The PDK used here is IHP SG13G2 with a modified .lib file: the timing, capacitance and power values were changed, while the .lef, .gds and wire RC files are unchanged. All results below are for the modified .lib, and differ from what the original PDK gives.

==> src/rtl/mem_access_unit_if.sv <==
// mem_access_unit_if: data-memory bus between the load/store sequencer and memory.
//   master (sequencer): drives bus_req, bus_we, bus_addr, bus_be, bus_wdata;
//                       samples bus_ready, bus_rdata.
//   slave  (memory)   : the reverse directions.
// bus_req stays high until the cycle in which bus_ready=1 completes the access.
// bus_rdata is only meaningful in that same cycle.
interface mem_access_unit_if;
    logic        bus_req;
    logic        bus_we;
    logic [31:0] bus_addr;
    logic [3:0]  bus_be;
    logic [31:0] bus_wdata;
    logic        bus_ready;
    logic [31:0] bus_rdata;

    modport master (
        output bus_req, bus_we, bus_addr, bus_be, bus_wdata,
        input  bus_ready, bus_rdata
    );

    modport slave (
        input  bus_req, bus_we, bus_addr, bus_be, bus_wdata,
        output bus_ready, bus_rdata
    );
endinterface

==> src/rtl/mem_access_unit.sv <==
// mem_access_unit: sequences one data-memory access per load/store for the
// multicycle control FSM.
//   It aligns the store data, generates the byte enables, runs the req/ready
//   handshake and extends the load data.
// Ports:
//   clk, rst          rising-edge clock; synchronous active-low reset
//   mem_start         one-cycle access request, sampled only in IDLE
//   MemWrite, MemOp   store/load select and funct3 width/sign encoding
//   Addr, WriteData   byte address and store source
//   bus               memory bus (master side)
//   ReadData          extended load result; holds until the next completed load
//   mem_done          one-cycle completion pulse, also raised on an error
//   mem_busy          high in every state except IDLE
//   misalign_err      sticky flag for misaligned or illegal ops; cleared by the next accepted start
//   timeout_err       sticky flag for an expired bus wait; cleared by the next accepted start
module mem_access_unit #(
    parameter int TIMEOUT = 16              // legal range 2..31
) (
    input  logic                     clk,
    input  logic                     rst,
    input  logic                     mem_start,
    input  logic                     MemWrite,
    input  logic [2:0]               MemOp,
    input  logic [31:0]              Addr,
    input  logic [31:0]              WriteData,
    mem_access_unit_if.master        bus,
    output logic [31:0]              ReadData,
    output logic                     mem_done,
    output logic                     mem_busy,
    output logic                     misalign_err,
    output logic                     timeout_err
);
    typedef enum logic [1:0] {IDLE, REQ, DONE, ERR} state_t;

    state_t      state, state_nxt;
    logic [2:0]  op_q;
    logic [1:0]  off_q;
    logic [4:0]  wait_cnt;

    logic        bad_op;
    logic [3:0]  be_new;
    logic [31:0] wdata_new;
    logic [31:0] rd_shift;
    logic [31:0] load_ext;
    logic        timeout_hit;

    always_comb begin
        // Reject illegal ops along with misaligned ones. The reserved funct3 codes
        // are 011, 110 and 111. A store has no unsigned form (100, 101).
        bad_op = (MemOp == 3'b011) || (MemOp[2:1] == 2'b11) || (MemWrite && MemOp[2])
              || (MemOp[1:0] == 2'b01 && Addr[0])
              || (MemOp[1:0] == 2'b10 && Addr[1:0] != 2'b00);

        be_new    = 4'b1111;
        wdata_new = 32'h0;
        case (MemOp[1:0])
            2'b00: begin
                be_new = 4'b0001 << Addr[1:0];
                if (MemWrite) wdata_new = {4{WriteData[7:0]}};
            end
            2'b01: begin
                be_new = Addr[1] ? 4'b1100 : 4'b0011;
                if (MemWrite) wdata_new = {2{WriteData[15:0]}};
            end
            default: begin
                be_new = 4'b1111;
                if (MemWrite) wdata_new = WriteData;
            end
        endcase

        // Move the addressed lane down to bit 0 before extending it.
        rd_shift = bus.bus_rdata >> {off_q, 3'b000};
        case (op_q)
            3'b000:  load_ext = {{24{rd_shift[7]}},  rd_shift[7:0]};
            3'b001:  load_ext = {{16{rd_shift[15]}}, rd_shift[15:0]};
            3'b100:  load_ext = {24'h0, rd_shift[7:0]};
            3'b101:  load_ext = {16'h0, rd_shift[15:0]};
            default: load_ext = rd_shift;
        endcase

        timeout_hit = (wait_cnt == 5'(TIMEOUT - 1));

        state_nxt = state;
        case (state)
            IDLE: if (mem_start) state_nxt = bad_op ? ERR : REQ;
            REQ: begin
                if (bus.bus_ready)    state_nxt = DONE;
                else if (timeout_hit) state_nxt = ERR;
            end
            default: state_nxt = IDLE;   // DONE and ERR last exactly one cycle
        endcase
    end

    always_ff @(posedge clk) begin
        if (!rst) begin
            state         <= IDLE;
            op_q          <= 3'b000;
            off_q         <= 2'b00;
            wait_cnt      <= 5'd0;
            bus.bus_req   <= 1'b0;
            bus.bus_we    <= 1'b0;
            bus.bus_addr  <= 32'h0;
            bus.bus_be    <= 4'h0;
            bus.bus_wdata <= 32'h0;
            ReadData      <= 32'h0;
            mem_done      <= 1'b0;
            mem_busy      <= 1'b0;
            misalign_err  <= 1'b0;
            timeout_err   <= 1'b0;
        end else begin
            state    <= state_nxt;
            mem_done <= (state_nxt == DONE) || (state_nxt == ERR);
            mem_busy <= (state_nxt != IDLE);
            case (state)
                IDLE: if (mem_start) begin
                    misalign_err <= bad_op;
                    timeout_err  <= 1'b0;
                    op_q         <= MemOp;
                    off_q        <= Addr[1:0];
                    wait_cnt     <= 5'd0;
                    // A rejected access never reaches the bus.
                    if (!bad_op) begin
                        bus.bus_req   <= 1'b1;
                        bus.bus_we    <= MemWrite;
                        bus.bus_addr  <= {Addr[31:2], 2'b00};
                        bus.bus_be    <= be_new;
                        bus.bus_wdata <= wdata_new;
                    end
                end
                REQ: begin
                    if (bus.bus_ready || timeout_hit) begin
                        bus.bus_req   <= 1'b0;
                        bus.bus_we    <= 1'b0;
                        bus.bus_addr  <= 32'h0;
                        bus.bus_be    <= 4'h0;
                        bus.bus_wdata <= 32'h0;
                    end
                    if (bus.bus_ready) begin
                        if (!bus.bus_we) ReadData <= load_ext;
                    end else if (timeout_hit) begin
                        timeout_err <= 1'b1;
                    end else begin
                        wait_cnt <= wait_cnt + 5'd1;
                    end
                end
                default: ;
            endcase
        end
    end
endmodule

==> src/flat_wrapper.sv <==
// flat-port wrapper written by rule: the top's interface ports become plain ports
module mem_access_unit_flat 
#(
    parameter int TIMEOUT = 16                                  
)
  (clk, rst, mem_start, MemWrite, MemOp, Addr, WriteData, ReadData, mem_done, mem_busy, misalign_err, timeout_err, bus_bus_req, bus_bus_we, bus_bus_addr, bus_bus_be, bus_bus_wdata, bus_bus_ready, bus_bus_rdata);
  mem_access_unit_if bus_i ();
  input  logic clk;
  input  logic rst;
  input  logic mem_start;
  input  logic MemWrite;
  input  logic [2:0] MemOp;
  input  logic [31:0] Addr;
  input  logic [31:0] WriteData;
  output logic [31:0] ReadData;
  output logic mem_done;
  output logic mem_busy;
  output logic misalign_err;
  output logic timeout_err;
  output wire logic [$bits(bus_i.bus_req)-1:0] bus_bus_req;
  output wire logic [$bits(bus_i.bus_we)-1:0] bus_bus_we;
  output wire logic [$bits(bus_i.bus_addr)-1:0] bus_bus_addr;
  output wire logic [$bits(bus_i.bus_be)-1:0] bus_bus_be;
  output wire logic [$bits(bus_i.bus_wdata)-1:0] bus_bus_wdata;
  input wire logic [$bits(bus_i.bus_ready)-1:0] bus_bus_ready;
  input wire logic [$bits(bus_i.bus_rdata)-1:0] bus_bus_rdata;
  assign bus_bus_req = bus_i.bus_req;
  assign bus_bus_we = bus_i.bus_we;
  assign bus_bus_addr = bus_i.bus_addr;
  assign bus_bus_be = bus_i.bus_be;
  assign bus_bus_wdata = bus_i.bus_wdata;
  assign bus_i.bus_ready = bus_bus_ready;
  assign bus_i.bus_rdata = bus_bus_rdata;
  mem_access_unit #(.TIMEOUT(TIMEOUT)) u_core (.clk(clk), .rst(rst), .mem_start(mem_start), .MemWrite(MemWrite), .MemOp(MemOp), .Addr(Addr), .WriteData(WriteData), .bus(bus_i), .ReadData(ReadData), .mem_done(mem_done), .mem_busy(mem_busy), .misalign_err(misalign_err), .timeout_err(timeout_err));
endmodule
==> config.mk <==
export PLATFORM = ihp-sg13g2
export DESIGN_NAME = mem_access_unit_flat
export DESIGN_NICKNAME = d
export VERILOG_FILES = /design/src/rtl/mem_access_unit_if.sv /design/src/rtl/mem_access_unit.sv /design/src/flat_wrapper.sv
export SDC_FILE = /design/constraint.sdc
export NUM_CORES = 1
export LEC_CHECK = 0
export BUFFER_PORTS_ARGS = -buffer_cell sg13g2_buf_2
export CORE_UTILIZATION = 43
export CTS_CLUSTER_SIZE = 6
export DETAILED_ROUTE_END_ITERATION = 7
export LIB_FILES = /design/modified/sg13g2_stdcell_typ_1p20V_25C.lib
export PLACE_DENSITY = 0.69
export SLEW_MARGIN = 20
export SYNTH_ARGS = -nofsm -noshare
export SYNTH_HDL_FRONTEND = slang
export SYNTH_SLANG_ARGS = --single-unit
==> constraint.sdc <==
create_clock -name clk -period 2.1 [get_ports clk]
set_clock_uncertainty 0.05 [all_clocks]
set_input_delay 0.42 -clock clk [delete_from_list [all_inputs] [get_ports clk]]
set_output_delay 0.42 -clock clk [all_outputs]
set_load 0.05 [all_outputs]
==> ihp-sg13g2_excerpts/config.mk <==
# Excerpt of ihp-sg13g2/config.mk
# A value set with ?= is a default, which the design's own settings replace.
export DONT_USE_CELLS += \
sg13g2_lgcp_1 \
sg13g2_sighold \
sg13g2_slgcp_1 \
sg13g2_dfrbp_2
export CORE_MARGIN ?= 17.5
export PLACE_DENSITY ?= 0.65
export MIN_ROUTING_LAYER    ?= Metal2
export MAX_ROUTING_LAYER    ?= Metal5
==> ihp-sg13g2_excerpts/tech.lef <==
# Excerpt of ihp-sg13g2/lef/sg13g2_tech.lef
LAYER Metal1
  TYPE ROUTING ;
  DIRECTION HORIZONTAL ;
  PITCH 0.42 ;
  WIDTH 0.16 ;
END Metal1
LAYER Metal2
  TYPE ROUTING ;
  DIRECTION VERTICAL ;
  PITCH 0.48 ;
  WIDTH 0.20 ;
END Metal2
LAYER Metal3
  TYPE ROUTING ;
  DIRECTION HORIZONTAL ;
  PITCH 0.42 ;
  WIDTH 0.20 ;
END Metal3
LAYER Metal4
  TYPE ROUTING ;
  DIRECTION VERTICAL ;
  PITCH 0.48 ;
  WIDTH 0.20 ;
END Metal4
LAYER Metal5
  TYPE ROUTING ;
  DIRECTION HORIZONTAL ;
  PITCH 0.42 ;
  WIDTH 0.20 ;
END Metal5
# Excerpt of ihp-sg13g2/lef/sg13g2_stdcell.lef
SITE CoreSite
  CLASS CORE ;
  SIZE 0.48 BY 3.78 ;
END CoreSite
==> ihp-sg13g2_excerpts/setRC.tcl <==
# Excerpt of ihp-sg13g2/setRC.tcl
# kohm/um and pF/um, for estimates until the routed wires are extracted.
set_layer_rc -layer Metal2 -resistance 2.53519E-03 -capacitance 1.69121E-04
set_layer_rc -layer Metal3 -resistance 1.54329E-03 -capacitance 1.82832E-04
set_layer_rc -layer Metal4 -resistance 6.31424E-04 -capacitance 1.66454E-04
set_layer_rc -layer Metal5 -resistance 6.84051E-04 -capacitance 8.57431E-05
set_wire_rc -signal -resistance 2.07259E-03 -capacitance 1.73072E-04
set_wire_rc -clock -resistance 2.48603E-03 -capacitance 1.44812E-04
==> ihp-sg13g2_excerpts/modified/cells.lib <==
/* modified .lib: these are not the original PDK's values */
/* An excerpt, not the whole library; the values are the modified ones that the flow read. Cells:
   for some kinds of gate, the type with the most instances after synthesis (run 1). It also covers
   part of the worst setup path after synthesis (run 1). Some of that path's arcs have their delay
   table, with only the index points near the path's slews and loads. Where several tables fit an
   arc's edges, the slowest sets its delay; tables that set no delay on this path are left out.
   Further tables are examples, with their first few index points only. Other cells, attributes and
   tables are omitted. */
/* /design/modified/sg13g2_stdcell_typ_1p20V_25C.lib (modified) */
library (sg13g2_stdcell_typ_1p20V_25C) {
  delay_model : table_lookup;
  capacitive_load_unit (1,pf);
  leakage_power_unit : "1pW";
  time_unit : "1ns";
  voltage_unit : "1V";
  input_threshold_pct_fall : 50;
  input_threshold_pct_rise : 50;
  nom_voltage : 1.2;
  output_threshold_pct_fall : 50;
  output_threshold_pct_rise : 50;
  slew_lower_threshold_pct_fall : 20;
  slew_lower_threshold_pct_rise : 20;
  slew_upper_threshold_pct_fall : 80;
  slew_upper_threshold_pct_rise : 80;
  power_lut_template (POWER_7x7ds1) {
    variable_1 : input_transition_time;
    variable_2 : total_output_net_capacitance;
  }
  lu_table_template (TIMING_DELAY_7x7ds1) {
    variable_1 : input_net_transition;
    variable_2 : total_output_net_capacitance;
  }
  power_lut_template (passive_POWER_7x1ds1) {
    variable_1 : input_transition_time;
  }
  cell (sg13g2_a21oi_1) {
    area : 9.072;
    cell_leakage_power : 42.3565;
    pin (Y) {
      direction : "output";
      function : "!((A1*A2)+B1)";
      max_capacitance : 0.3;
      internal_power () {
        related_pin : "B1";
        rise_power (POWER_7x7ds1) {
          index_1 ("0.0186, 0.0966");
          index_2 ("0.001, 0.0234, 0.039");
          values ( \
            "0.00160949, 0.00193062, 0.00190099", \
            "0.00156683, 0.00175201, 0.00178648" \
          );
        }
      }
    }
    pin (A1) {
      direction : "input";
      capacitance : 0.00265225;
      rise_capacitance : 0.00262761;
      fall_capacitance : 0.00267689;
    }
    pin (A2) {
      direction : "input";
      capacitance : 0.00268355;
      rise_capacitance : 0.00272432;
      fall_capacitance : 0.00264278;
    }
    pin (B1) {
      direction : "input";
      capacitance : 0.0025329;
      rise_capacitance : 0.00259494;
      fall_capacitance : 0.00247086;
    }
  }
  cell (sg13g2_a22oi_1) {
    area : 10.8486;
    pin (Y) {
      direction : "output";
      function : "!((A1*A2)+(B1*B2))";
      max_capacitance : 0.3;
      timing () {
        related_pin : "A2";
        timing_sense : negative_unate;
        timing_type : combinational;
        when : "(A1 * B1)";
        cell_rise (TIMING_DELAY_7x7ds1) {
          index_1 ("0.0186, 0.0966, 0.174");
          index_2 ("0.001, 0.0234");
          values ( \
            "0.0767392, 0.240212", \
            "0.114296, 0.282439", \
            "0.137807, 0.317885" \
          );
        }
      }
    }
    pin (A1) {
      direction : "input";
      capacitance : 0.00273118;
      rise_capacitance : 0.0027109;
      fall_capacitance : 0.00275145;
    }
    pin (A2) {
      direction : "input";
      capacitance : 0.00272421;
      rise_capacitance : 0.00276941;
      fall_capacitance : 0.00267901;
    }
    pin (B1) {
      direction : "input";
      capacitance : 0.00267333;
      rise_capacitance : 0.00279404;
      fall_capacitance : 0.00255262;
    }
    pin (B2) {
      direction : "input";
      capacitance : 0.00265354;
      rise_capacitance : 0.00270934;
      fall_capacitance : 0.00259776;
    }
  }
  cell (sg13g2_and4_1) {
    area : 14.5152;
    cell_leakage_power : 88.1072;
    pin (X) {
      direction : "output";
      function : "(A*B*C*D)";
      max_capacitance : 0.3;
      timing () {
        related_pin : "A";
        timing_sense : positive_unate;
        timing_type : combinational;
        cell_rise (TIMING_DELAY_7x7ds1) {
          index_1 ("0.0186, 0.0966, 0.174");
          index_2 ("0.001, 0.0234");
          values ( \
            "0.125161, 0.216315", \
            "0.158246, 0.250154", \
            "0.185268, 0.278185" \
          );
        }
      }
    }
    pin (A) {
      direction : "input";
      capacitance : 0.00189582;
      rise_capacitance : 0.00188512;
      fall_capacitance : 0.00190651;
    }
    pin (B) {
      direction : "input";
      capacitance : 0.00199663;
      rise_capacitance : 0.00202421;
      fall_capacitance : 0.00196905;
    }
    pin (C) {
      direction : "input";
      capacitance : 0.00199295;
      rise_capacitance : 0.00202798;
      fall_capacitance : 0.00195793;
    }
    pin (D) {
      direction : "input";
      capacitance : 0.00199932;
      rise_capacitance : 0.0020419;
      fall_capacitance : 0.00195674;
    }
  }
  cell (sg13g2_buf_1) {
    area : 7.2576;
    cell_leakage_power : 47.4363;
    pin (X) {
      direction : "output";
      function : "A";
      max_capacitance : 0.3;
      timing () {
        related_pin : "A";
        timing_sense : positive_unate;
        timing_type : combinational;
        cell_rise (TIMING_DELAY_7x7ds1) {
          index_1 ("0.0186, 0.0966");
          index_2 ("0.001, 0.0234, 0.039");
          values ( \
            "0.0581501, 0.134919, 0.185902", \
            "0.0970799, 0.174597, 0.225664" \
          );
        }
        cell_fall (TIMING_DELAY_7x7ds1) {
          index_1 ("0.0186, 0.0966");
          index_2 ("0.001, 0.0234");
          values ( \
            "0.061657, 0.126232", \
            "0.100013, 0.166299" \
          );
        }
      }
    }
    pin (A) {
      direction : "input";
      capacitance : 0.00201442;
      rise_capacitance : 0.00204053;
      fall_capacitance : 0.0019883;
    }
  }
  cell (sg13g2_buf_16) {
    area : 45.36;
    pin (X) {
      direction : "output";
      function : "A";
      max_capacitance : 4.8;
      timing () {
        related_pin : "A";
        timing_sense : positive_unate;
        timing_type : combinational;
        cell_rise (TIMING_DELAY_7x7ds1) {
          index_1 ("0.0186, 0.0966");
          index_2 ("0.001, 0.3744");
          values ( \
            "0.0654844, 0.152032", \
            "0.109524, 0.197468" \
          );
        }
      }
    }
    pin (A) {
      direction : "input";
      capacitance : 0.0151744;
      rise_capacitance : 0.0154289;
      fall_capacitance : 0.01492;
    }
  }
  cell (sg13g2_buf_4) {
    area : 14.5152;
    pin (X) {
      direction : "output";
      function : "A";
      max_capacitance : 1.2;
      timing () {
        related_pin : "A";
        timing_sense : positive_unate;
        timing_type : combinational;
        cell_rise (TIMING_DELAY_7x7ds1) {
          index_1 ("0.0186, 0.0966, 0.174");
          index_2 ("0.001, 0.0936");
          values ( \
            "0.0829094, 0.171372", \
            "0.131698, 0.221544", \
            "0.166221, 0.258961" \
          );
        }
      }
    }
    pin (A) {
      direction : "input";
      capacitance : 0.00329491;
      rise_capacitance : 0.00343469;
      fall_capacitance : 0.00315515;
    }
  }
  cell (sg13g2_dfrbpq_1) {
    area : 48.9888;
    cell_leakage_power : 331.835;
    pin (Q) {
      direction : "output";
      function : "IQ";
      max_capacitance : 0.3;
      timing () {
        related_pin : "CLK";
        timing_sense : non_unate;
        timing_type : rising_edge;
        cell_rise (TIMING_DELAY_7x7ds1) {
          index_1 ("0.0186, 0.0966, 0.174");
          index_2 ("0.001, 0.0234, 0.039");
          values ( \
            "0.217274, 0.307963, 0.368172", \
            "0.269497, 0.360986, 0.421356", \
            "0.305177, 0.396498, 0.456853" \
          );
        }
      }
    }
    pin (CLK) {
      direction : "input";
      capacitance : 0.00229883;
      rise_capacitance : 0.00246456;
      fall_capacitance : 0.00210549;
      internal_power () {
        rise_power (passive_POWER_7x1ds1) {
          index_1 ("0.0186, 0.0966");
          values ( \
            "0.0109363, 0.0105539" \
          );
        }
      }
    }
    pin (D) {
      direction : "input";
      capacitance : 0.00117828;
      rise_capacitance : 0.00116991;
      fall_capacitance : 0.00118667;
    }
    pin (RESET_B) {
      direction : "input";
      capacitance : 0.00422193;
      rise_capacitance : 0.00423017;
      fall_capacitance : 0.00421506;
    }
    ff (IQ,IQN) {
      clear : "RESET_B'";
      clocked_on : "CLK";
      next_state : "D";
    }
  }
  cell (sg13g2_inv_1) {
    area : 5.4432;
    cell_leakage_power : 30.2415;
    pin (Y) {
      direction : "output";
      function : "!(A)";
      max_capacitance : 0.3;
      timing () {
        related_pin : "A";
        timing_sense : negative_unate;
        timing_type : combinational;
        cell_rise (TIMING_DELAY_7x7ds1) {
          index_1 ("0.0186, 0.0966, 0.174");
          index_2 ("0.001, 0.0234");
          values ( \
            "0.0285849, 0.118007", \
            "0.0553684, 0.177057", \
            "0.0687484, 0.223832" \
          );
        }
      }
    }
    pin (A) {
      direction : "input";
      capacitance : 0.00295347;
      rise_capacitance : 0.00300678;
      fall_capacitance : 0.00290018;
    }
  }
  cell (sg13g2_mux2_1) {
    area : 18.144;
    cell_leakage_power : 187.218;
    pin (X) {
      direction : "output";
      function : "(!S*A0)+(S*A1)";
      max_capacitance : 0.3;
      timing () {
        related_pin : "S";
        timing_sense : negative_unate;
        timing_type : combinational;
        when : "(A0 * !A1)";
        cell_fall (TIMING_DELAY_7x7ds1) {
          index_1 ("0.0186, 0.0966");
          index_2 ("0.001, 0.0234");
          values ( \
            "0.242562, 0.358197", \
            "0.300986, 0.416495" \
          );
        }
      }
      internal_power () {
        related_pin : "S";
        rise_power (POWER_7x7ds1) {
          index_1 ("0.0186, 0.0966");
          index_2 ("0.001, 0.0234, 0.039");
          values ( \
            "0.0110737, 0.011538, 0.0115715", \
            "0.0109622, 0.011403, 0.0114743" \
          );
        }
      }
    }
    pin (A0) {
      direction : "input";
      capacitance : 0.00266933;
      rise_capacitance : 0.00271009;
      fall_capacitance : 0.00262856;
    }
    pin (A1) {
      direction : "input";
      capacitance : 0.00276923;
      rise_capacitance : 0.00280982;
      fall_capacitance : 0.00272863;
    }
    pin (S) {
      direction : "input";
      capacitance : 0.0048483;
      rise_capacitance : 0.00489273;
      fall_capacitance : 0.00480387;
    }
  }
  cell (sg13g2_nand2_1) {
    area : 7.2576;
    cell_leakage_power : 46.31;
    pin (Y) {
      direction : "output";
      function : "!(A*B)";
      max_capacitance : 0.3;
      timing () {
        related_pin : "A";
        timing_sense : negative_unate;
        timing_type : combinational;
        cell_rise (TIMING_DELAY_7x7ds1) {
          index_1 ("0.0186, 0.0966, 0.174");
          index_2 ("0.001, 0.0234, 0.039");
          values ( \
            "0.0331683, 0.126816, 0.18994", \
            "0.0638102, 0.189089, 0.254465", \
            "0.0791018, 0.23843, 0.311614" \
          );
        }
      }
    }
    pin (A) {
      direction : "input";
      capacitance : 0.00274163;
      rise_capacitance : 0.00278126;
      fall_capacitance : 0.00270201;
    }
    pin (B) {
      direction : "input";
      capacitance : 0.00282921;
      rise_capacitance : 0.00294123;
      fall_capacitance : 0.00271719;
    }
  }
  cell (sg13g2_nor2_1) {
    area : 7.2576;
    cell_leakage_power : 49.7541;
    pin (Y) {
      direction : "output";
      function : "!(A+B)";
      max_capacitance : 0.3;
      timing () {
        related_pin : "A";
        timing_sense : negative_unate;
        timing_type : combinational;
        cell_rise (TIMING_DELAY_7x7ds1) {
          index_1 ("0.0186, 0.0966");
          index_2 ("0.001, 0.0234, 0.039");
          values ( \
            "0.0419479, 0.172917, 0.262696", \
            "0.0656106, 0.20404, 0.294121" \
          );
        }
      }
    }
    pin (A) {
      direction : "input";
      capacitance : 0.00246295;
      rise_capacitance : 0.00243987;
      fall_capacitance : 0.00248604;
    }
    pin (B) {
      direction : "input";
      capacitance : 0.00236444;
      rise_capacitance : 0.00242414;
      fall_capacitance : 0.00230473;
    }
  }
  cell (sg13g2_o21ai_1) {
    area : 9.072;
    cell_leakage_power : 44.324;
    pin (Y) {
      direction : "output";
      function : "!((A1+A2)*B1)";
      max_capacitance : 0.3;
      timing () {
        related_pin : "A1";
        timing_sense : negative_unate;
        timing_type : combinational;
        cell_rise (TIMING_DELAY_7x7ds1) {
          index_1 ("0.0186, 0.0966");
          index_2 ("0.001, 0.0234, 0.039");
          values ( \
            "0.0969202, 0.324259, 0.479927", \
            "0.138255, 0.371246, 0.527324" \
          );
        }
      }
    }
    pin (A1) {
      direction : "input";
      capacitance : 0.00310183;
      rise_capacitance : 0.00318705;
      fall_capacitance : 0.00301661;
    }
    pin (A2) {
      direction : "input";
      capacitance : 0.00307335;
      rise_capacitance : 0.00324534;
      fall_capacitance : 0.00290137;
    }
    pin (B1) {
      direction : "input";
      capacitance : 0.00295286;
      rise_capacitance : 0.00303565;
      fall_capacitance : 0.00287007;
    }
  }
  cell (sg13g2_or2_1) {
    area : 9.072;
    cell_leakage_power : 71.2349;
    pin (X) {
      direction : "output";
      function : "(A+B)";
      max_capacitance : 0.3;
      timing () {
        related_pin : "B";
        timing_sense : positive_unate;
        timing_type : combinational;
        cell_fall (TIMING_DELAY_7x7ds1) {
          index_1 ("0.0966, 0.174, 0.3294");
          index_2 ("0.001, 0.0234");
          values ( \
            "0.166348, 0.258906", \
            "0.198309, 0.293004", \
            "0.244934, 0.343885" \
          );
        }
      }
    }
    pin (A) {
      direction : "input";
      capacitance : 0.00222187;
      rise_capacitance : 0.00221337;
      fall_capacitance : 0.00223037;
    }
    pin (B) {
      direction : "input";
      capacitance : 0.00206741;
      rise_capacitance : 0.00211406;
      fall_capacitance : 0.00202074;
    }
  }
  cell (sg13g2_tiehi) {
    area : 7.2576;
    cell_leakage_power : 24.9684;
    pin (L_HI) {
      direction : "output";
      function : "1";
    }
  }
}
The following results are with the modified .lib, not the original.
# Word-level counts from Yosys, hierarchy flattened
# Cells that the tools add are included.
# Widths: inputs -> output; s select.
# totals
reg_bits,118
input_bits,104
# op_classes
bitwise,1
n_eq_ne,17
n_mux,38
shift,2
addsub,1
n_reduce_logical,20
# ops
cell,n
$mux 32,8
$pmux 32 s2,3
$pmux 32 s4,1
$shr 32x5->32,1
$mux 4,4
$pmux 4 s2,2
$mux 5,3
$reduce_and 4->1,3
$pmux 5 s2,1
$eq 2x2->1 const B,4
$mux 1,8
$mux 2,4
$ne 2x2->1 const B,4
$eq 3x3->1 const B,2
$logic_or 1x1->1,6
$pmux 1 s2,3
$reduce_bool 2->1,3
$add 5x1->5 const B,1
$eq 5x4->1 const B,1
$eq 2x1->1 const B,2
$logic_not 2->1,2
$ne 2x1->1 const B,2
$pmux 2 s2,1
$shl 1x2->4 const A,1
7 further kinds,9

# Longest topological paths before layout
# Gate-level depths: netlist (run 1).
# depth
word_depth,10
mapped_depth,8

# Worst setup path before layout (run 1)
# No wires, ideal clock.
# synth_timing
path_type,in2reg
startpoint,input MemOp[0]
endpoint,"register, netlist name u_core.bus.bus_wdata[22]"
setup_slack_ns,0.306
stages,8
arrival_ns,1.564
t_required_ns,1.870
path_cell_list,buf_1 -> a221oi_1 -> or2_1 -> buf_1 -> a22oi_1 -> buf_4 -> buf_16 -> mux2_1
# synth_between
elab_chain_len,7
word_cells_on_any_way,16
# synth_lines
element,line,source
"start, declared",flat_wrapper.sv:12,input logic [2:0] MemOp;
$eq 3x2->1,mem_access_unit.sv:50,bad_op = (MemOp == 3'b011) || (MemOp[2:1] == 2'b11) || (MemWrite && MemOp[2])
$logic_or 1x1->1 (2 in series),mem_access_unit.sv:50,
$logic_or 1x1->1,mem_access_unit.sv:51,|| (MemOp[1:0] == 2'b01 && Addr[0])
$logic_or 1x1->1,mem_access_unit.sv:52,|| (MemOp[1:0] == 2'b10 && Addr[1:0] != 2'b00);
$ne 2x2->1 (no line),--,
$reduce_and 4->1 (no line),--,
# Several ways; a longest one is shown, not always the timed one. The select of a mux whose other input is x is not followed.
# A chain may end at the register's enable or synchronous reset.

# Worst setup path after layout (run 1)
# layout_timing
startpoint,register u_core.off_q[0]
endpoint,register u_core.ReadData[6]
# layout_between
elab_chain_len,2
# layout_lines
element,line,source
"start, declared",mem_access_unit.sv:37,logic [1:0] off_q;
"start signal, assigned",mem_access_unit.sv:119,off_q <= Addr[1:0];
$shr 32x5->32,mem_access_unit.sv:72,"rd_shift = bus.bus_rdata >> {off_q, 3'b000};"
$pmux 32 s4,mem_access_unit.sv:73,case (op_q)
"end signal, assigned",mem_access_unit.sv:139,if (!bus.bus_we) ReadData <= load_ext;
"end, declared",mem_access_unit.sv:27,"output logic [31:0] ReadData,"
# Every way passes these cells.

# Use of the excerpt's cells after synthesis (run 1)
# synth_cells_by_type
cell_type,n,total_area_um2
dfrbpq_1,115,5633.7
a21oi_1,74,671.3
mux2_1,65,1179.4
buf_1,55,399.2
o21ai_1,38,344.7
nand2_1,37,268.5
and4_1,30,435.5
inv_1,27,147.0
nor2_1,23,166.9
a22oi_1,9,97.6
or2_1,9,81.6
buf_16,1,45.4
buf_4,1,14.5
tiehi,1,7.3
types not in the excerpt (15),149,1629.3
all cells,634,11121.9

# Worst setup path after synthesis (run 1), arc by arc
# No wires, ideal clock.
# synth_launch
path_type,in2reg
port_arrival_ns,0.4200
# synth_path_arcs
cell_type,pins,edges,input_transition_ns,fanout,load_pF,cell_delay_ns
buf_1,A -> X,rise -> rise,0.0000,5,0.0144,0.0946
a221oi_1,A1 -> Y,rise -> fall,0.0790,2,0.0043,0.1185
or2_1,B -> X,fall -> fall,0.1015,1,0.0020,0.1725
buf_1,A -> X,fall -> fall,0.0377,6,0.0132,0.1065
a22oi_1,A2 -> Y,fall -> rise,0.0589,1,0.0034,0.1142
buf_4,A -> X,rise -> rise,0.0991,7,0.0448,0.1753
buf_16,A -> X,rise -> rise,0.0736,10,0.0489,0.1077
mux2_1,S -> X,rise -> fall,0.0333,1,0.0012,0.2546
# synth_path_end
arrival_ns,1.5639
t_required_ns,1.8697
setup_slack_ns,0.3058

The following results are with the modified .lib, not the original.
==> run summary, run 1 <==
The clock tree from TritonCTS is done. STA classifies the critical path startpoint as a register. The number of warnings printed during yosys synthesis is 1. The count of buffers from port buffering came out at 207. The number of nets still failing antenna checks after routing is 0. The number of antenna violations at the first check in global routing came out at 0. The type of the most critical hold path is in -> reg. The critical path start-end classification is reg -> reg. For this run, the post-layout net count is 1,139. The later pin in the worst-skew pair is clocked with a latency of 0.42 ns.

In this run the number of H-tree levels came out at 5. The horizontal die dimension is 196 um. The die is 196 um tall. The total placed instance area came out at 14,000 um2.

The half-perimeter wire length after detailed placement came out at 21,700 um. The worst-case clock buffer depth is 3. The max-fanout violation count came out at 1. Of the total synthesized cell area, the portion taken by XOR and XNOR cells is 0%. The first-pass detailed-route iteration total is 5.

The initial core utilization came out at 43.7%. The critical path contains buffers and inverters numbering 2 combined. Gates resized during post-CTS repair numbered 0. The startpoint of the worst setup timing path is u_core.off_q[0]. The number of global-route vias before repair came out at 6,006. For this floorplan the total number of well-tap instances is 0.

The count of unique library cells instantiated by Yosys came out at 29. Routability-driven placement finished with a final weighted congestion of 0.568. The average vias per placed instance is 5.36. Setup repair after global routing left no endpoint under its margin. After synthesis, the share of cell area in mux cells is 10.6%. The utilization of the core after routing is 61.5%. The aggregate routed wire length came out at 26,800 um. Synthesis inferred 115 register bits.

The average routed wire per standard cell came out at 25.6 um. The fraction of the mapped netlist area in simple logic gates is 15.9%. The sequential fraction of the synthesis area is 50.7%. After clock tree synthesis, the clock-pin slew on the worst setup and hold paths is 0.03 ns. CTS placed an instance of sg13g2_buf_8 at the clock tree root. Row generation in the floorplan step produced 42 rows. The smallest clock period supported by the final layout is computed as 1.89 ns.

The max-slew violation count came out at 0. After synthesis the cells add up to 11,100 um2. The DRC violation total after the first TritonRoute iteration came out at 240. Across every metal layer, demand over resource in global routing totals 9.26%.

For this run, design rule violations remaining after detail routing come to 0. By area, the combinational part of the netlist is dominated by compound AO/OA/AOI/OAI gates. Static timing analysis puts the maximum clock frequency at 530 MHz. The worst register-to-register path begins at u_core.off_q[0]. The count of endpoints failing hold in the final timing report is 0. The total negative setup slack is 0 ns. The synthesized netlist devotes 16.5% of its cell area to compound gates. The post-route fraction of the period consumed by the critical path is 89.8%. The cell count after synthesis came out at 634. The delay of the slowest cell on the worst path came out at 0.41 ns. The area added between synthesis and finish came out at 40.7%. The checks that failed: max-fanout violations. The first global-routing pass estimated 40,500 um of wire.

The critical path goes through buf_1 > buf_1 > mux2_1 > mux2_1 > nand2_1 > a21oi_1. For this design the top-level I/O count stands at 210. The number of hold buffers added after CTS came out at 0. Among all flip-flop cells after synthesis, the most frequent one is sg13g2_dfrbpq_1. The pin count of the biggest net entering global routing came out at 17.

The kind of cell with the highest combined delay along the critical path is multiplexers. The clock net sink count is 115. The library cells used most frequently in the layout, excluding fill and tap cells, are sg13g2_buf_2 (226), sg13g2_dfrbpq_1 (115), sg13g2_tiehi (115), sg13g2_buf_1 (84), sg13g2_a21oi_1 (74).

STA classifies the critical path endpoint as a register. The total inserted antenna cells is 0. The total clock buffers created by CTS came out at 49. The finished cells cover 15,600 um2. Along the worst path, the maximum fanout reaches 7. The number of post-CTS setup repair buffers is 0. The worst-case headroom to the max-slew limit is 86.8%.

Setup violations remaining at the end of the flow were counted as 0. Leaving out fill and tap cells, the most frequent cell in the layout is sg13g2_buf_2. Global routing finished with a remaining overflow of 0. The data arrival time of the critical path is 2.07 ns.

The analysis attributes to cell leakage a power of 327 nW. The run finished, with violations left. The die covers 38,300 um2. The slowest stage of the critical path is the sg13g2_mux2_1 cell. The fraction of layout cells with a size suffix above 1 came out at 26.6%.

The vias after detailed routing came out at 5,611. The worst hold path begins at mem_start. The max-cap check violation count came out at 0. The required arrival time at the worst endpoint is 2.28 ns.

IR analysis of the VDD net gives a maximum drop of 5.17 mV. For the pin with the worst max-slew slack, the measured transition is 0.332 ns. The per-instance average area after synthesis came out at 17.5 um2.

The placeable core region is 25,500 um2. The power density over the cells came out at 399 nW/um2.
flip-flops by register name (all words and copies together) (netlist names), 2 cells and up:
signal / count
u_core.ReadData: 32
u_core.bus.bus_wdata: 32
u_core.bus.bus_addr: 30
u_core.wait_cnt: 5
u_core.bus.bus_be: 4
u_core.op_q: 3
u_core.off_q: 2
worst reg2reg max path, stage delays in order (launching register included):
cell and delay, ns:
sg13g2_dfrbpq_1 0.32, sg13g2_buf_1 0.23, sg13g2_buf_1 0.27, sg13g2_mux2_1 0.41
sg13g2_mux2_1 0.25, sg13g2_nand2_1 0.09, sg13g2_a21oi_1 0.09
per-layer routing:
metal	up-vias	global-route usage, %	wire (um)
Metal5	-	0	0
Metal4	0	0	476
Metal3	93	15.3	12400
Metal2	2490	22.4	13900
Metal1	3028	-	-
synthesized netlist by cell type, types with 9 or more instances:
library cell | n | area (um2)
sg13g2_a21o_1 | 52 | 660
sg13g2_a21oi_1 | 74 | 671
sg13g2_a22oi_1 | 9 | 97.6
sg13g2_and2_1 | 18 | 163
sg13g2_and4_1 | 30 | 435
sg13g2_buf_1 | 55 | 399
sg13g2_dfrbpq_1 | 115 | 5630
sg13g2_inv_1 | 27 | 147
sg13g2_mux2_1 | 65 | 1180
sg13g2_nand2_1 | 37 | 269
sg13g2_nand2b_1 | 15 | 136
sg13g2_nor2_1 | 23 | 167
sg13g2_nor2b_1 | 14 | 127
sg13g2_nor3_1 | 9 | 81.6
sg13g2_nor4_1 | 21 | 229
sg13g2_o21ai_1 | 38 | 345
sg13g2_or2_1 | 9 | 81.6
stage by stage:
stage / setup WS, ns / power [mW] / hold slack, ns / cells
after detailed placement: 0.120 / 3.80 / 0.334 / 981
after global routing: 0.126 / 6.47 / 0.160 / 1046
after CTS: 0.172 / 6.28 / 0.168 / 1043
final: 0.215 / 6.24 / 0.178 / 1046
after global placement: 0.135 / 3.80 / 0.322 / 981
after floorplan: 0.306 / 3.58 / 0.334 / 749
area by class of cell:
type	instances	area (um2)
repair buffers	300	2610
tie cells	117	849
flip-flops and latches	115	5630
fillers	1333	9810
inverters	27	147
clock buffers	62	1620
multi-input cells	425	4780
where the power goes:
| part | internal (mW) | switching (mW) |
|---|---|---|
| sequential | 3.06 | 0.0359 |
| clock | 1.66 | 0.800 |
| combinational | 0.243 | 0.437 |
kinds of logic after synthesis:
group	count (synthesis)
AOI/OAI and AO/OA	177
buffers and inverters	92
muxes	65
DFF	115
other	2
and+or+nand+nor	183
path summary, 6_finish.rpt:
| check | to | slack, ns | depth (start not counted) |
|---|---|---|---|
| setup / recovery | u_core.ReadData[6] | 0.21 | 6 |
| hold / removal | u_core.mem_busy | 0.18 | 3 |
| setup reg to reg | u_core.ReadData[6] | 0.21 | 6 |
| hold reg to reg | u_core.timeout_err | 0.33 | 2 |
Power figures use the tool's default switching activity.
==> run 2: changes to the inputs <==
--- a/config.mk
+++ b/config.mk
@@ -6,11 +6,13 @@
 export NUM_CORES = 1
 export LEC_CHECK = 0
 export BUFFER_PORTS_ARGS = -buffer_cell sg13g2_buf_2
-export CORE_UTILIZATION = 43
+export CELL_PAD_IN_SITES_DETAIL_PLACEMENT = 1
+export CELL_PAD_IN_SITES_GLOBAL_PLACEMENT = 1
+export CORE_UTILIZATION = 41
 export CTS_CLUSTER_SIZE = 6
 export DETAILED_ROUTE_END_ITERATION = 7
 export LIB_FILES = /design/modified/sg13g2_stdcell_typ_1p20V_25C.lib
-export PLACE_DENSITY = 0.69
+export PLACE_DENSITY_LB_ADDON = 0.1
 export SLEW_MARGIN = 20
 export SYNTH_ARGS = -nofsm -noshare
 export SYNTH_HDL_FRONTEND = slang
The following results are with the modified .lib, not the original.
==> run 2 against run 1 <==
The flow still finishes with violations (max-fanout violations). Critical path depth up 1. Final cell count down 1.4%. Highest routed layer unchanged. Design area down 0.59%. Non-clock buffer count down 15. First-iteration DRC count up 12%. Largest cell class unchanged. Die area up 4.0%.
==> run summary, run 2 (synthesized netlist as in run 1, its figures left out) <==
The run finished, with violations left. The checks that failed: max-fanout violations. In the detailed route, the total length drawn on Metal3 is 13,100 um. The cell that appears most often on the critical path is sg13g2_buf_1. The final critical-path setup slack is 0.0914 ns. Across the VDD grid, the largest voltage drop is 31.5 mV. Hold is met by 0.211 ns.

The H-tree depth is 5. The filler cells instantiated in the layout total 1,778. The maximum operating frequency is 498 MHz. The worst-case headroom to the max-slew limit is 84.2%. The average vias per placed instance came out at 5.55.

The setup slack at placement is 0.0366 ns. 0 antenna diodes ended up in the layout. The die covers 39,900 um2.

Signal routing reaches up to Metal4. TritonCTS built the clock tree. Clock-pin slew was measured on the worst setup and hold paths at 0.03 ns.

The tree is rooted in a sg13g2_buf_8. The final cell area excluding filler cells is 15,600 um2. The number of cell rows came out at 43. The chip height came out at 200 um. The placeable core region is 26,700 um2. The first-pass detailed-route iteration total came out at 4. The first global-routing pass estimated 45,500 um of wire. The number of global-route vias before repair came to 6,252.

The largest registers in the layout are u_core.ReadData x32, u_core.bus.bus_wdata x32, u_core.bus.bus_addr x30. The critical path starts at u_core.wait_cnt[0]. The worst-case clock buffer depth is 3.

From synthesis to final layout, the design area changed by 39.8%. The final RePlAce weighted congestion is 0.580. The post-route netlist has 27.1% of its cells at a drive strength greater than 1. The vias after detailed routing came out at 5,725. The all-layer global routing usage came out at 10.1%. The buffering stage count on the worst path with inverters included is 3. The half-perimeter wire length after detailed placement is 24,600 um. The worst setup path is launched from a register. The number of antenna violations at the first check in global routing was 0. The maximum fanout along the worst path is 8. The initial core utilization is 41.7%. The number of hold buffers added after CTS came out at 0.

The amount of wire on Metal4 after detailed routing is 354 um. The slew at the pin closest to its max-slew limit came out at 0.396 ns. The number of nets still failing antenna checks after routing came out at 0.

The delay of the slowest cell on the worst path came out at 0.36 ns. The aggregate routed wire length came out at 30,600 um. 210 I/O pins were placed.

Data on the critical path is required at its endpoint by 2.30 ns. The max-fanout violation count came to 1. The final setup violation count came out at 0. The critical path is of the reg -> reg type. The count of buffers from port buffering came out at 207. Gates resized during post-CTS repair numbered 0. The tap cell count is 0. The horizontal die dimension is 200 um. The pin count of the biggest net entering global routing is 17. The library cell used most frequently in the layout, excluding fill and tap cells, is sg13g2_buf_2. The total clock buffers created by CTS is 49.

The kind of end point of the critical path is a register. The max-cap check violation count is 0. The count of endpoints failing hold in the final timing report came out at 0. The switching power share of the total came out at 21.0%. The total DRC errors in the routed layout came out at 0. The clock network is responsible for 39.6% of the overall power. After detailed routing, the average wire length per cell comes to 29.7 um.

The final layout net count is 1,124. The placed instances occupy a cell area of 13,900 um2. The shortest period the worst path allows is 2.01 ns.

The DRC violation total after the first TritonRoute iteration came out at 268. The sequential cell fraction of total power came out at 49.4%. The library cells used most frequently in the layout, excluding fill and tap cells, are sg13g2_buf_2 (226), sg13g2_dfrbpq_1 (115), sg13g2_tiehi (115), sg13g2_a21oi_1 (74), sg13g2_buf_1 (68).

The wire length the detailed router placed on Metal2 is 17,100 um. For this design, the slowest cell found on the critical path is sg13g2_dfrbpq_1. The data arrival time of the critical path is 2.21 ns. The startpoint of the lowest-slack register-to-register path is u_core.wait_cnt[0].

The kind of cell with the highest combined delay along the critical path is buffers and inverters. Walking the worst path, the cells encountered are nand4_1 > o21ai_1 > buf_2 > a221oi_1 > buf_1 > buf_1 > a21o_1. The max-slew violation count is 0. The share of power burned in combinational logic is 11.0%. The internal power consumption is 4.96 mW.

The type of the most critical hold path is in -> reg. The switching power is 1.32 mW. The clock latency of the later-clocked register in the worst-skew pair is 0.42 ns. The overall overflow remaining after global route is 0.

After layout, the worst path uses 95.6% of the clock period. Summed over all cells, the static leakage comes to 321 nW. For this design the ratio of total power to cell area is 404 nW/um2.

The hold path startpoint is mem_start. The clock net sink count came out at 115.
run 2: per-stage QoR:
step                total power, mW  utilization (%)  setup TNS, ns  std cells
finish                         6.28             58.3              0       1031
global route                   6.50             58.3          -1.99       1031
CTS                            6.31             58.2              0       1029
detailed placement             3.82             52.1              0        967
global placement               3.79             52.1              0        967
floorplan                      3.58                -              0        749
run 2: layout make-up:
class | instances | area (um2) | share of cell area (%)
timing repair buffer | 285 | 2520 | 16.2
tie | 117 | 849 | 5.46
multi-input combinational | 425 | 4780 | 30.7
inverter | 27 | 147 | 0.945
sequential | 115 | 5630 | 36.2
clock buffer | 62 | 1620 | 10.4
run 2: timing repair:
item / CTS / global route
endpoints found under the setup margin: 0 / 53
hold endpoints to repair: 0 / 0
setup buffers: 0 / 2
run 2: worst register-to-register path, delay by kind of cell, from the launching register on:
kind / cells / stage delay, ns
compound gates: 3 / 0.57
buf+inv: 3 / 0.58
flops: 1 / 0.36
simple gates: 1 / 0.30
run 2: power by group through the flow:
stage | Combinational (mW) | Clock (mW) | Sequential (mW)
after global routing | 0.755 | 2.64 | 3.11
final | 0.692 | 2.49 | 3.11
after CTS | 0.690 | 2.51 | 3.11
after floorplan | 0.322 | 0 | 3.25
after detailed placement | 0.685 | 0 | 3.13
after global placement | 0.668 | 0 | 3.13
run 2: path summary, 6_finish.rpt:
check | end | slack [ns] | cells past startpoint
hold reg to reg | u_core.timeout_err | 0.34 | 2
setup / recovery | u_core.bus.bus_addr[12] | 0.09 | 7
setup reg to reg | u_core.bus.bus_addr[12] | 0.09 | 7
hold / removal | u_core.mem_busy | 0.21 | 3
run 2: layer usage:
metal | GRT usage [%] | vias to the layer above
Metal3 | 15.6 | 64
Metal2 | 25.9 | 2654
Metal4 | 0.0445 | 0
Metal5 | 0 | -
Metal1 | - | 3007
==> run 3: changes to the inputs <==
--- a/config.mk
+++ b/config.mk
@@ -13,6 +13,7 @@
 export DETAILED_ROUTE_END_ITERATION = 7
 export LIB_FILES = /design/modified/sg13g2_stdcell_typ_1p20V_25C.lib
 export PLACE_DENSITY_LB_ADDON = 0.1
+export SETUP_SLACK_MARGIN = 0.1
 export SLEW_MARGIN = 20
 export SYNTH_ARGS = -nofsm -noshare
 export SYNTH_HDL_FRONTEND = slang
The following results are with the modified .lib, not the original.
==> run 3 against run 2 <==
The flow still finishes with violations (max-fanout violations). Core utilization rose by 0.095 points. Design area is 0.16% higher. First-iteration DRC count grew 3.4%. Critical path type unchanged.
==> run summary, run 3 (synthesized netlist as in run 1, its figures left out) <==
The flow ran to the end, but the final reports show violations. The checks that failed: max-fanout violations. The first global-routing pass estimated 45,700 um of wire. The placeable core region is 26,700 um2. The maximum operating frequency came out at 536 MHz. The type of the most critical hold path is in -> reg. The count of buffers from port buffering came out at 207.

The flow inserted 0 tap cells. The worst-case clock buffer depth is 3. The maximum fanout along the worst path came out at 8. Once the floorplan was initialized, standard cells occupied 41.7% of the core. The critical path contains buffers and inverters numbering 4 combined.

In the routed design, unresolved DRC markers number 0. The clock latency of the later-clocked register in the worst-skew pair is 0.42 ns. The H-tree was split into 5 levels.

Entering global routing, the biggest net connects 17 pins. The register-to-register setup slack came out at 0.24 ns. TritonCTS built the clock tree. Once detailed placement completed, the half-perimeter wirelength came to 24,600 um.

The slew at the pin closest to its max-slew limit is 0.382 ns. Power spread over the standard cell area amounts to 403 nW/um2. After detailed routing, the number of vias per cell comes to 5.54.

The worst register-to-register path begins at u_core.wait_cnt[1]. The library cell used most frequently in the layout, excluding fill and tap cells, is sg13g2_buf_2. The total clock buffers created by CTS came out at 49.

Setup repair after global routing left no endpoint under its margin. The shortest period the worst path allows is 1.86 ns. The number of nets still failing antenna checks after routing is 0. The vias after detailed routing came out at 5,715. The area added between synthesis and finish came out at 40.1%.

The leakage power came out at 321 nW. The max-cap check violation count came out at 0. In the final layout, the registers with the most flip-flops are u_core.ReadData x32, u_core.bus.bus_wdata x32, u_core.bus.bus_addr x30. The final RePlAce weighted congestion is 0.580. The tree is rooted in a sg13g2_buf_8. Hold timing on the final database bottoms out at a slack of 0.210 ns. The critical path start-end classification is reg -> reg.

The delay of the slowest cell on the worst path came out at 0.30 ns. After the first detailed-routing iteration, the DRC count stood at 277. The number of hold buffers added after CTS is 0. STA puts the critical path data arrival time at 2.06 ns. The post-route fraction of the period consumed by the critical path came out at 88.8%.

The number of I/O pins is 210. The worst setup path is captured at a register. The horizontal die dimension is 200 um.

Leaving out fill and tap cells, the most frequent cells in the layout are sg13g2_buf_2 (227), sg13g2_tiehi (115), sg13g2_dfrbpq_1 (113), sg13g2_a21oi_1 (73), sg13g2_buf_1 (67). Across the VDD grid, the largest voltage drop is 15.9 mV. The count of endpoints failing hold in the final timing report came out at 0. The critical path goes through nand4_1 > o21ai_1 > buf_2 > a221oi_1 > buf_2 > buf_2 > buf_1 > a21o_1. The most numerous cell type found on the critical path is sg13g2_buf_2.

The destination of the worst register-to-register timing path is u_core.bus.bus_wdata[8]. The clock net in this run drives a total of 115 sinks. The fraction of layout cells with a size suffix above 1 came out at 27.5%. The die footprint came out at 39,900 um2. The max-slew violation count is 0. The max-fanout violation count is 1. The average routed wire per standard cell came out at 29.5 um.

The required arrival time at the worst endpoint is 2.29 ns. The chip height is 200 um. Setup violations remaining at the end of the flow were counted as 0. Global routing finished with a remaining overflow of 0. The total negative setup slack came out at 0 ns. STA classifies the critical path startpoint as a register. The worst-case headroom to the max-slew limit is 84.8%.

Clock-pin slew was measured on the worst setup and hold paths at 0.03 ns. In this run the worst setup path begins at u_core.wait_cnt[1]. After detailed routing, the total wire length is 30,400 um. The first-pass detailed-route iteration total came out at 4. In this run the worst setup path terminates at u_core.bus.bus_wdata[8]. The total inserted antenna cells is 0. The slowest library cell on the worst path is sg13g2_dfrbpq_1. For the worst flop-to-flop path, the logic depth is 8. The number of global-route vias before repair came to 6,266. The final layout net count is 1,125. The cell family contributing the most delay on the critical path is buffers and inverters. The number of cell rows came out at 43.

The number of cells on the critical path is 8. The number of antenna violations at the first check in global routing is 0. The all-layer global routing usage is 10.1%.
==> run 3: cell types whose count changed in the layout (fill, tap and decap cells not counted) <==
cell	previous run	this run
sg13g2_buf_1	68	67
sg13g2_a21oi_2	0	1
sg13g2_a21oi_1	74	73
sg13g2_buf_4	0	1
sg13g2_buf_2	226	227
sg13g2_dfrbpq_2	0	2
sg13g2_dfrbpq_1	115	113
==> run 3: area by class of cell <==
class | instances | area, um2
clock buffers | 62 | 1620
fillers | 1770 | 11100
inverters | 27 | 147
multi-input cells | 425 | 4790
flip-flops and latches | 115 | 5640
tie cells | 117 | 849
repair buffers | 286 | 2540
==> run 3: report_power, final <==
group / switching [mW] / total, mW / internal [mW]
registers: 0.0406 / 3.10 / 3.06
clock network: 0.821 / 2.48 / 1.66
logic: 0.452 / 0.694 / 0.242
total: 1.31 / 6.28 / 4.97
==> run 3: how the worst min path moves through the flow <==
stage / start / to / slack (ns) / cells after the start
after detailed placement: u_core.timeout_err / u_core.timeout_err / 0.33 / 2
after floorplan: u_core.wait_cnt[4] / u_core.wait_cnt[4] / 0.33 / 2
after CTS: mem_start / u_core.mem_busy / 0.18 / 3
final: mem_start / u_core.mem_busy / 0.21 / 3
after global placement: u_core.timeout_err / u_core.timeout_err / 0.32 / 2
after global routing: mem_start / u_core.mem_busy / 0.19 / 3
==> run 3: metrics by stage <==
step,cells,util [%],power (mW),setup slack (ns),instance area (um2)
after floorplan,749,-,3.58,0.306,12000
after global placement,967,52.1,3.79,0.0917,13900
after detailed placement,967,52.1,3.82,0.0366,13900
after CTS,1031,58.3,6.31,0.185,15600
after global routing,1032,58.4,6.51,0.100,15600
final,1032,58.4,6.28,0.235,15600
==> run 3: layer usage <==
metal,track usage (%),routed length [um],vias to the layer above
Metal5,0,0,-
Metal4,0.0445,582,0
Metal3,15.6,13100,86
Metal2,26.0,16800,2619
Metal1,-,-,3010
==> run 3: timing repair <==
item,4_1_cts,5_1_grt
setup buffers,2,1
gates resized for setup,0,5
endpoints found under the hold margin,0,0
pin swaps,1,2
setup endpoints to repair,52,46
==> run 3: worst register-to-register path: stages (launching register included) <==
cell and delay [ns]:
sg13g2_dfrbpq_1 0.30, sg13g2_nand4_1 0.25, sg13g2_o21ai_1 0.21, sg13g2_buf_2 0.16, sg13g2_a221oi_1 0.10, sg13g2_buf_2 0.14, sg13g2_buf_2 0.13, sg13g2_buf_1 0.17
sg13g2_a21o_1 0.19
